==> src/rtl/mem_arbiter_6502.sv <==
// Shares one SRAM between a 6502-style CPU and a DMA requester. Each bus cycle is
// two clocks: phase 0 clocks the CPU, phase 1 clocks the SRAM.
module mem_arbiter_6502 #(
    parameter int unsigned MAX_DMA_BURST = 4
) (
    input  logic        clk,
    input  logic        reset_n,

    input  logic [15:0] cpu_address,
    input  logic        cpu_read_not_write,
    input  logic [7:0]  cpu_data_out,
    input  logic        cpu_ba,
    output logic        cpu_ready,
    output logic        cpu_clk_enable,
    output logic [7:0]  cpu_data_in,

    input  logic        dma_req,
    input  logic [15:0] dma_address,
    input  logic        dma_read_not_write,
    input  logic [7:0]  dma_write_data,
    output logic        dma_ack,
    output logic        dma_read_valid,
    output logic [7:0]  dma_read_data,

    output logic        sram_clk_enable,
    output logic        sram_select,
    output logic [15:0] sram_address,
    output logic        sram_read_not_write,
    output logic        sram_write_enable,
    output logic [7:0]  sram_write_data,
    input  logic [7:0]  sram_read_data
);

    typedef enum logic [1:0] {
        CPU_OWN,
        DMA_WAIT,
        DMA_OWN
    } state_t;

    localparam logic [3:0] BURST_LIMIT = 4'(MAX_DMA_BURST);

    state_t      state_q, state_d;
    logic        phase_q;
    logic [3:0]  burst_q, burst_d;
    logic        rd_valid_q;
    logic [7:0]  rd_data_q;
    logic        dma_owns;
    logic        grant;

    assign dma_owns = (state_q == DMA_OWN);
    assign grant    = dma_owns & phase_q;

    always_comb begin
        state_d = state_q;
        burst_d = burst_q;
        case (state_q)
            CPU_OWN: begin
                burst_d = '0;
                if (dma_req) state_d = DMA_WAIT;
            end
            DMA_WAIT: begin
                // ba stays low through CPU write cycles, so the wait can last several bus cycles
                if (!dma_req) begin
                    state_d = CPU_OWN;
                    burst_d = '0;
                end else if (cpu_ba) begin
                    state_d = DMA_OWN;
                end
            end
            DMA_OWN: begin
                if (!dma_req || (burst_q + 4'd1) == BURST_LIMIT) begin
                    state_d = CPU_OWN;
                    burst_d = '0;
                end else begin
                    burst_d = burst_q + 4'd1;
                end
            end
            default: begin
                state_d = CPU_OWN;
                burst_d = '0;
            end
        endcase
    end

    always_ff @(posedge clk) begin
        if (!reset_n) begin
            phase_q    <= 1'b0;
            state_q    <= CPU_OWN;
            burst_q    <= '0;
            rd_valid_q <= 1'b0;
            rd_data_q  <= '0;
        end else begin
            phase_q    <= ~phase_q;
            if (phase_q) begin
                state_q <= state_d;
                burst_q <= burst_d;
            end
            rd_valid_q <= grant & dma_read_not_write;
            if (grant && dma_read_not_write) rd_data_q <= sram_read_data;
        end
    end

    assign cpu_clk_enable      = ~phase_q;
    assign sram_clk_enable     = phase_q;
    assign cpu_ready           = (state_q == CPU_OWN);
    assign cpu_data_in         = sram_read_data;

    assign dma_ack             = grant;
    assign dma_read_valid      = rd_valid_q;
    assign dma_read_data       = rd_data_q;

    assign sram_select         = 1'b1;
    assign sram_address        = dma_owns ? dma_address        : cpu_address;
    assign sram_read_not_write = dma_owns ? dma_read_not_write : cpu_read_not_write;
    assign sram_write_data     = dma_owns ? dma_write_data     : cpu_data_out;
    assign sram_write_enable   = ~sram_read_not_write;

endmodule
==> config.mk <==
export PLATFORM = ihp-sg13g2
export DESIGN_NAME = mem_arbiter_6502
export DESIGN_NICKNAME = d
export VERILOG_FILES = /design/src/rtl/mem_arbiter_6502.sv
export SDC_FILE = /design/constraint.sdc
export NUM_CORES = 1
export LEC_CHECK = 0
export ABC_AREA = 1
export BUFFER_PORTS_ARGS = -buffer_cell sg13g2_buf_2
export CAP_MARGIN = 20
export CORE_MARGIN = 24
export CORE_UTILIZATION = 30
export CTS_CLUSTER_DIAMETER = 200
export CTS_CLUSTER_SIZE = 5
export DETAILED_ROUTE_END_ITERATION = 10
export SYNTH_ARGS = -nofsm -noshare
export SYNTH_HDL_FRONTEND = slang
export SYNTH_SLANG_ARGS = --single-unit
==> constraint.sdc <==
create_clock -name clk -period 1.25 [get_ports clk]
set_input_delay 0.0625 -clock clk [delete_from_list [all_inputs] [get_ports clk]]
set_output_delay 0.0625 -clock clk [all_outputs]
set_load 0.005 [all_outputs]
-- Yosys cells after proc, flatten, opt, wreduce, memory -nomap -nowiden
Cells that the tools add are included.
- bitwise gates (word level): 4
- equality and inequality tests: 7
- reductions and logical operators: 6
- muxes and demuxes: 11
- add/subtract/negate cells: 1
- operator list (operator ; number):
    two-way mux 16 bit ; 1
    two-way mux 2 bit ; 4
    two-way mux 4 bit ; 2
    two-way mux 8 bit ; 1
    case mux 4 bit (2 select lines) ; 1
    case mux 2 bit (3 select lines) ; 1
    adder 4 x 1 -> 4 bit, second input constant ; 1
    equality test 4 x 3 -> 1 bit, second input constant ; 1
    inequality test 2 x 1 -> 1 bit, second input constant ; 2
    AND reduction 4 bit ; 1
    inequality test 3 bit, second input constant ; 1
    bitwise AND 1 bit ; 2
    equality test 2 x 1 -> 1 bit, second input constant ; 1
    equality test 2 bit, second input constant ; 1
    zero test 2 bit ; 1
    inequality test 2 bit, second input constant ; 1
    NOT 1 bit ; 2
    AND reduction 2 bit ; 1
    logical AND 1 bit ; 1
    zero test 1 bit ; 1
    logical OR 1 bit ; 1
    two-way mux 1 bit ; 1
- output and inout bits: 48
- register bits after elaboration: 16
- word-level logic and storage cells: 34
- input bits: 62

-- Longest topological paths before layout
Gate-level depths: netlist of run 1.
- word-level depth: 5
- mapped depth: 9
- mapped depth without buffers: 8

-- Least setup slack after synthesis of run 1
No wires, ideal clock.
- kind: register to register
- from: reg state_q[0]
- to: reg rd_data_q[6], in the netlist dma_read_data[6]
- arrival time: 775 ps
- clock period less this slack: 897 ps
- slack: 353 ps
- buffers on the path: 2
- stages on the path, launching flop included: 9
- data required time: 1128 ps
- cells stage by stage: dfrbpq_1 > inv_4 > nand2_2 > buf_8 > nor2_2 > nand2_2 > buf_4 > o21ai_1 > a21oi_1
- word-level cells in the longest chain between the ends: 3
- ends and longest elaborated chain (element ; RTL line ; text):
    start: declaration ; 42 ; state_t state_q, state_d;
    start signal: assignment ; 95 ; state_q <= state_d;
    equality test 2 bit ; 50 ; assign dma_owns = (state_q == DMA_OWN);
    bitwise AND 1 bit ; 51 ; assign grant = dma_owns & phase_q;
    via dma_ack ; 21 ; output logic dma_ack,
    logical AND 1 bit ; 99 ; if (grant && dma_read_not_write) rd_data_q <= sram_read_data;
    end signal: assignment ; 99 ;
    end: declaration ; 46 ; logic [7:0] rd_data_q;
The timed path passes the listed nets, and every way through them passes these cells.
A chain may end at the register's enable or synchronous reset.

-- Worst setup path in the final report of run 1
- from: reg state_q[0]
- to: out sram_address[11]
- word-level cells in the longest chain between the ends: 2
- ends and longest elaborated chain (element ; RTL line ; text):
    equality test 2 bit ; 50 ;
    two-way mux 16 bit ; 113 ; assign sram_address = dma_owns ? dma_address : cpu_address;
    end: declaration ; 27 ; output logic [15:0] sram_address,
No other way between the ends.

==> results of run 1 <==
power breakdown:
part,internal (mW),switching (mW)
logic,0.171,0.122
registers,0.711,0.00783
clock network,0.146,0.111
total,1.03,0.241
worst max-delay path, stage by stage (launching register included):
cell and delay, ns:
dfrbpq_1 0.23, inv_4 0.04, nand2_2 0.08, buf_1 0.22, mux2_1 0.21, buf_2 0.09
kinds of logic (layout without fill, tap and decap cells):
| logic type | after synthesis | in the layout | share of synthesized area |
|---|---|---|---|
| and+or+nand+nor | 41 | 41 | 0.171 |
| AOI/OAI and AO/OA | 20 | 20 | 0.0926 |
| other | 1 | 17 | 0.00370 |
| muxes | 24 | 24 | 0.222 |
| DFF | 16 | 16 | 0.400 |
| buffers and inverters | 29 | 134 | 0.110 |
state kept, by name, indices dropped and copies added (netlist names):
signal,count
dma_read_data,8
burst_q,4
state_q,2
dma_read_valid,1
sram_clk_enable,1
worst paths after layout:
| kind | end | depth (start not counted) |
|---|---|---|
| hold / removal | state_q[0] | 3 |
| setup / recovery | sram_address[11] | 5 |
| setup reg to reg | dma_read_data[1] | 7 |
| hold reg to reg | dma_read_data[6] | 2 |
synth_stat cells:
cell type | number | area, um2
nor2b_1 | 3 | 27.2
nand3b_1 | 1 | 12.7
buf_8 | 1 | 23.6
a21oi_1 | 9 | 81.6
buf_4 | 1 | 14.5
buf_2 | 2 | 18.1
nor2_1 | 12 | 87.1
buf_1 | 10 | 72.6
inv_4 | 1 | 10.9
nand2_1 | 13 | 94.3
nand2b_1 | 3 | 27.2
o21ai_1 | 11 | 99.8
nand3_1 | 2 | 18.1
nand2_2 | 2 | 21.8
nor2_2 | 1 | 10.9
tiehi | 1 | 7.26
mux2_1 | 24 | 435
dfrbpq_1 | 16 | 784
nor3_1 | 4 | 36.3
inv_1 | 14 | 76.2
area by class of cell:
cell class,count,area [um2],area share
repair buffers,114,1020,0.336
multi-input cells,85,953,0.313
flip-flops and latches,16,784,0.258
tie cells,17,123,0.0405
inverters,15,87.1,0.0286
clock buffers,5,72.6,0.0239
metrics by stage:
stage / hold slack (ns) / setup WS [ns] / std cells / utilization / power, mW
global route: 0.0421 / 0.0183 / 252 / 0.499 / 1.34
global placement: 0.252 / 0.307 / 247 / 0.487 / 1.02
finish: 0.0540 / 0.130 / 252 / 0.499 / 1.27
CTS: 0.0460 / 0.103 / 252 / 0.499 / 1.29
detailed placement: 0.246 / 0.259 / 247 / 0.487 / 1.02
floorplan: 0.151 / 0.353 / 147 / - / 0.865
layer usage:
layer   vias to the layer above  part of all wire  track usage
Metal5                        -                 0            0
Metal1                      659                 -            -
Metal2                      489              0.43        0.105
Metal3                        5              0.57       0.0999
Metal4                        0            0.0046            0
==> flow_summary.json, run 1 <==
{
  "grt.overflow.total": 0,
  "ir_drop_mv": 1.64,
  "start_util": 0.321,
  "tap_cells": 0,
  "ys_ff_latch": 16,
  "drc": 0,
  "fin_skew_ns": 0.00563,
  "worstPathMaxFanout": 8,
  "worstMarginPinSlew_ns": 0.209,
  "yosysSeqAreaShare": 0.400,
  "power_density_mw_per_mm2": 417,
  "critPathLaunchType": "flop",
  "finalCritPeriodShare": 0.896,
  "dr_wl_metal3_mm": 3.69,
  "antenna_left": 0,
  "grt_pass1_vias": 1202,
  "postCtsHoldBufs": 0,
  "hpwl_mm": 5.96,
  "drtPass1Iterations": 4,
  "avgSynthCellArea_um2": 15.0,
  "cts_tree": "built",
  "antenna_found_initial": 0,
  "yosysUniqueCellTypes": 20,
  "cp-startpoint": "state_q[0]",
  "drv_fanout": 0,
  "wl_metal2_mm": 2.78,
  "avgRoutedWirePerCell_um": 25.8,
  "mostFrequentLayoutCell": "buf_2",
  "layout.nets": 316,
  "cts_resized": 0,
  "power.leakage_nw": 208,
  "r2r_start": "state_q[0]",
  "slew_violations": 0,
  "clk_path_buf_depth": 2,
  "num_rows": 20,
  "gp_congestion": 0.633,
  "tns_ns": 0,
  "grt_pass1_wl_mm": 8.77,
  "maxSlewHeadroom": 0.917,
  "arrival_ns": 1.06,
  "core_area_mm2": 0.00610,
  "synth_area_mm2": 0.00196,
  "grt_max_degree": 9,
  "clk_pin_slew_ns": 0.04,
  "period_minus_slack_ns": 1.12,
  "synthCells": 131,
  "die_h_um": 129,
  "cts_made_buffers": 5,
  "detail_route.wirelength_mm": 6.50,
  "nFillCells": 373,
  "placed_cell_area_mm2": 0.00297,
  "drive_gt1_frac": 0.464,
  "synthToLayoutAreaGrowth_pct": 55.3,
  "critical_path_required_ns": 1.19,
  "postLayoutCellArea_mm2": 0.00304,
  "max_freq_ghz": 0.893,
  "port_buffers": 108,
  "drtIter0Drc": 78,
  "yosysWarnings": 1,
  "hold_viol_final": 0,
  "maxCapViolations": 0,
  "vias": 1153,
  "cts.sinks": 16,
  "hold_class": "in2reg",
  "diodes": 0,
  "clock_latency_ns": 0.18,
  "final_cell_mix": "buf_2 (108), mux2_1 (24), tiehi (17), dfrbpq_1 (16), inv_1 (14)",
  "critPathKind": "reg2out",
  "setup_viol": 0,
  "cts_setup_buffers": 0,
  "status": "completed",
  "die_area_mm2": 0.0166,
  "avgViaCountPerCell": 4.58,
  "min_from": "reset_n",
  "die_x_um": 129,
  "rrSetupSlack_ns": 0.26,
  "critical_path.endpoint_type": "output port",
  "clock-root-buffer": "buf_4",
  "rsz0062_at_grt": "false",
  "ios": 110,
  "htree_levels": 2,
  "gr-usage-all-layers": 0.0513,
  "wl_metal4_um": 30
}
Power figures use the tool's default switching activity.
==> run 2: changes to the inputs <==
ABC_AREA = unset   (was 1)
==> run 2 against run 1 <==
Compared with the run above:
- die area grew 6.2%
- sequential share of layout area fell by 0.88 points
- clock power up 2%
- combinational power shrank 36%
- clock skew down 0.0038 ns
- largest power group unchanged
- highest routed layer unchanged
==> flow_summary.json, run 2 <==
{
  "diodes": 0,
  "total_power_mw": 1.15,
  "grt_pass1_vias": 1298,
  "avgSynthCellArea_um2": 16.2,
  "yosysSeqAreaShare": 0.364,
  "grt.overflow.total": 0,
  "core_area_mm2": 0.00671,
  "status": "completed",
  "gr-usage-all-layers": 0.0512,
  "htree_levels": 2,
  "yosysUniqueCellTypes": 25,
  "clock-root-buffer": "buf_4",
  "yosysWarnings": 1,
  "clock_latency_ns": 0.18,
  "slew_violations": 0,
  "max_freq_ghz": 0.892,
  "synth_most_common_cell": "mux2_1",
  "synthTopCellsByArea": "dfrbpq_1 (36%), mux2_1 (21%), a21oi_1 (6.7%), buf_8 (5.5%), nand2_1 (4.4%)",
  "critPathKind": "reg2out",
  "antenna_found_initial": 0,
  "grt_max_degree": 9,
  "setup_viol": 0,
  "final_cell_mix": "buf_2 (111), mux2_1 (25), tiehi (17), a21oi_1 (16), dfrbpq_1 (15)",
  "ir_drop_mv": 6.46,
  "avgRoutedWirePerCell_um": 27.0,
  "tns_ns": 0,
  "antenna_left": 0,
  "fin_skew_ns": 0.00187,
  "yosysTopAreaCell": "dfrbpq_1",
  "maxSlewHeadroom": 0.912,
  "postCtsHoldBufs": 0,
  "period_minus_slack_ns": 1.12,
  "hpwl_mm": 6.14,
  "synth_area_mm2": 0.00215,
  "power.leakage_nw": 238,
  "largest_reg_flops": 8,
  "hold_class": "in2reg",
  "clk_pin_slew_ns": 0.04,
  "drive_gt1_frac": 0.475,
  "finalCritPeriodShare": 0.897,
  "vias": 1264,
  "start_util": 0.321,
  "critical_path.endpoint_type": "output port",
  "clk_path_buf_depth": 2,
  "synth_top_area_frac": 0.364,
  "gp_congestion": 0.629,
  "worstMarginPinSlew_ns": 0.222,
  "yosys-top-cells-count": "mux2_1 (25), a21oi_1 (16), dfrbpq_1 (16)",
  "num_rows": 21,
  "die_h_um": 133,
  "nFillCells": 421,
  "worstPathMaxFanout": 8,
  "die_area_mm2": 0.0176,
  "drtIter0Drc": 49,
  "ios": 110,
  "power_density_mw_per_mm2": 365,
  "cts.sinks": 16,
  "cts_setup_buffers": 0,
  "cts_made_buffers": 5,
  "drv_fanout": 0,
  "critical_path_required_ns": 1.19,
  "cts_tree": "built",
  "critPathLaunchType": "flop",
  "synth_ff_type": "dfrbpq_1",
  "tap_cells": 0,
  "drtPass1Iterations": 3,
  "ys_ff_latch": 16,
  "drc": 0,
  "detail_route.wirelength_mm": 6.88,
  "layout.nets": 319,
  "grt_pass1_wl_mm": 9.54,
  "rsz0062_at_grt": "false",
  "arrival_ns": 1.06,
  "cts_resized": 1,
  "mostFrequentLayoutCell": "buf_2",
  "hold_viol_final": 0,
  "avgViaCountPerCell": 4.96,
  "synthCells": 133,
  "port_buffers": 108,
  "synthToLayoutAreaGrowth_pct": 46.6,
  "die_x_um": 133,
  "maxCapViolations": 0
}
## run 2: cell families after synthesis
family / synth area share
AO/OA/AOI/OAI: 0.107
buffers and inverters: 0.130
flip-flops: 0.364
multiplexers: 0.211
other: 0.00337
AND/OR/NAND/NOR: 0.185
## run 2: worst paths after layout
path                     start                  to  slack, ns  depth (start not counted)
max reg2reg         state_q[1]    dma_read_data[7]       0.23                          5
max                 state_q[0]  sram_write_data[2]       0.13                          4
min reg2reg   dma_read_data[4]    dma_read_data[4]       0.30                          2
min          sram_read_data[4]    dma_read_data[4]       0.05                          3
## run 2: layout make-up
class	count	area [um2]	area share
sequential	16	786	0.249
multi-input combinational	94	1090	0.345
tie	17	123	0.0391
inverter	5	29.0	0.00920
clock buffer	5	72.6	0.0230
timing repair buffer	118	1060	0.335
## run 2: critical path: stages, from the launching register on
cell and delay, ns:
dfrbpq_2 0.23, nand2b_2 0.13, buf_1 0.22, mux2_1 0.22, buf_2 0.08
## run 2: layer usage
layer | share of wire | routed length, um | GRT usage | up-vias
Metal1 | - | - | - | 688
Metal2 | 0.43 | 2940 | 0.105 | 568
Metal3 | 0.57 | 3910 | 0.0993 | 8
Metal4 | 0.0038 | 26 | 0 | 0
Metal5 | 0 | 0 | 0 | -
## run 2: per-stage QoR
| stage | area [um2] | worst slack (ns) | std cells | util | hold slack [ns] |
|---|---|---|---|---|---|
| after floorplan | 2270 | 0.378 | 149 | - | 0.149 |
| after global placement | 3080 | 0.224 | 250 | 0.459 | 0.242 |
| after detailed placement | 3080 | 0.188 | 250 | 0.459 | 0.245 |
| after CTS | 3150 | 0.0372 | 255 | 0.470 | 0.0487 |
| after global routing | 3160 | 0.0496 | 255 | 0.471 | 0.0424 |
| final | 3160 | 0.129 | 255 | 0.471 | 0.0536 |
## run 2: report_power, final
part / total [mW] / switching, mW / internal (mW)
Sequential: 0.703 / 0.00534 / 0.698
Combinational: 0.188 / 0.0751 / 0.113
Clock: 0.262 / 0.115 / 0.146
==> run 3: changes to the inputs <==
CTS_CLUSTER_SIZE = 6   (was 5)
PLACE_DENSITY = 0.68   (was unset)
clock period = 1.2 ns   (was 1.25 ns; I/O delays follow)
==> run 3 against run 2 <==
Compared with the run above:
- via count down 1.9%
- final cell count up 1.6%
- register-to-register slack worse by 0.07 ns
- global-route usage down 0.15 points
- combinational power up 6%
- first-iteration DRC count up 53%
- sequential power up 4.0%
- cell area up 2.8%
- power up 3.9%
- non-clock buffer count up 4
- worst setup slack better by 0.033 ns
==> flow_summary.json, run 3 (synthesized netlist as in run 2, its figures left out) <==
{
  "status": "completed",
  "core_area_mm2": 0.00671,
  "clock_latency_ns": 0.18,
  "antenna_left": 0,
  "diodes": 0,
  "cts_made_buffers": 5,
  "fin_skew_ns": 0.00286,
  "p_int_mw": 0.999,
  "ios": 110,
  "min_from": "sram_read_data[2]",
  "switching_share": 0.166,
  "drtPass1Iterations": 4,
  "die_h_um": 133,
  "max_stage_delay_ns": 0.25,
  "cts_resized": 0,
  "clk_pin_slew_ns": 0.04,
  "die_x_um": 133,
  "largest_reg_flops": 8,
  "tap_cells": 0,
  "avgViaCountPerCell": 4.79,
  "slew_violations": 0,
  "maxCapViolations": 0,
  "layout.nets": 323,
  "hold_class": "in2reg",
  "r2r_start": "state_q[1]",
  "critPathSlowestCell": "dfrbpq_1",
  "p_clk_frac": 0.224,
  "vias": 1240,
  "hpwl_mm": 6.03,
  "detail_route.wirelength_mm": 6.80,
  "postCtsHoldBufs": 0,
  "drtIter0Drc": 75,
  "setup_viol": 0,
  "tns_ns": 0,
  "nFillCells": 412,
  "start_util": 0.321,
  "power_frac_seq": 0.610,
  "total_power_mw": 1.20,
  "cts_setup_buffers": 4,
  "htree_levels": 2,
  "finalCritPeriodShare": 0.865,
  "power_density_mw_per_mm2": 369,
  "synthToLayoutAreaGrowth_pct": 50.7,
  "cp_cell_sequence": "nor2b_2, and3_1, buf_1, nand2b_1, a21oi_1",
  "arrival_ns": 1.09,
  "power.leakage_nw": 236,
  "power.switching_mw": 0.199,
  "postLayoutCoreUtil": 0.484,
  "port_buffers": 108,
  "final_cells": 259,
  "drv_fanout": 0,
  "avgRoutedWirePerCell_um": 26.3,
  "grt_max_degree": 9,
  "drive_gt1_frac": 0.467,
  "gr-usage-all-layers": 0.0497,
  "die_area_mm2": 0.0176,
  "period_minus_slack_ns": 1.04,
  "final_cell_mix": "buf_2 (108), mux2_1 (25), tiehi (17), a21oi_1 (16), dfrbpq_1 (16)",
  "maxSlewHeadroom": 0.923,
  "num_rows": 21,
  "critPathKind": "reg2reg",
  "worstPathMaxFanout": 8,
  "cp-startpoint": "state_q[1]",
  "grt.overflow.total": 0,
  "cts.sinks": 16,
  "critical_path_required_ns": 1.26,
  "clock-root-buffer": "buf_4",
  "rsz0062_at_grt": "false",
  "critical_path.endpoint_type": "flop",
  "gp_congestion": 0.634,
  "drc": 0,
  "dpl.cell_count": 250,
  "critPathLaunchType": "flop",
  "max_freq_ghz": 0.964,
  "grt_pass1_vias": 1308,
  "grt_pass1_wl_mm": 9.46,
  "clk_path_buf_depth": 2,
  "mostFrequentLayoutCell": "buf_2",
  "worstMarginPinSlew_ns": 0.192,
  "cts_tree": "built",
  "power_frac_comb": 0.166,
  "ir_drop_mv": 3.11,
  "hold_viol_final": 0,
  "antenna_found_initial": 0
}
==> run 3: cell count changes in the layout (fill, tap and decap cells not counted), sizes merged <==
cell,change
buf,+4
==> run 3: worst paths after layout <==
path | endpoint | depth (start not counted) | slack (ns)
setup / recovery | dma_read_data[1] | 5 | 0.16
hold / removal | dma_read_data[2] | 3 | 0.06
setup reg to reg | dma_read_data[1] | 5 | 0.16
hold reg to reg | dma_read_data[4] | 2 | 0.30
==> run 3: layout make-up <==
type | instances | area (um2) | share of cell area
tie cells | 17 | 123 | 0.0380
repair buffers | 122 | 1150 | 0.356
flip-flops and latches | 16 | 784 | 0.241
inverters | 5 | 29.0 | 0.00894
clock buffers | 5 | 72.6 | 0.0224
multi-input cells | 94 | 1080 | 0.334
==> run 3: power groups by stage <==
stage / Combinational, mW / Sequential, mW / Clock (mW)
after floorplan: 0.0767 / 0.737 / 0
after global placement: 0.196 / 0.738 / 0
after detailed placement: 0.199 / 0.739 / 0
after global routing: 0.218 / 0.731 / 0.300
final: 0.199 / 0.731 / 0.268
after CTS: 0.200 / 0.731 / 0.279
==> run 3: per-layer routing <==
layer,wire length [um],track usage,vias up
Metal1,-,-,698
Metal2,3490,0.119,532
Metal3,3270,0.0838,10
Metal4,47,0,0
Metal5,0,0,-
==> run 3: worst max-delay path: cells and delay by family, from the launching register on <==
| family | cells | cell delay (ns) |
|---|---|---|
| AO/OA/AOI/OAI | 1 | 0.06 |
| AND/OR/NAND/NOR | 3 | 0.45 |
| buffers and inverters | 1 | 0.16 |
| flip-flops | 1 | 0.25 |
==> run 3: stage by stage <==
step                      instance area [um2]  setup slack, ns  hold WS (ns)
after floorplan                          2270            0.328         0.147
after global routing                     3250           0.0643        0.0559
after detailed placement                 3140            0.148         0.241
final                                    3250            0.162        0.0608
after CTS                                3250            0.159        0.0519
after global placement                   3140            0.207         0.237
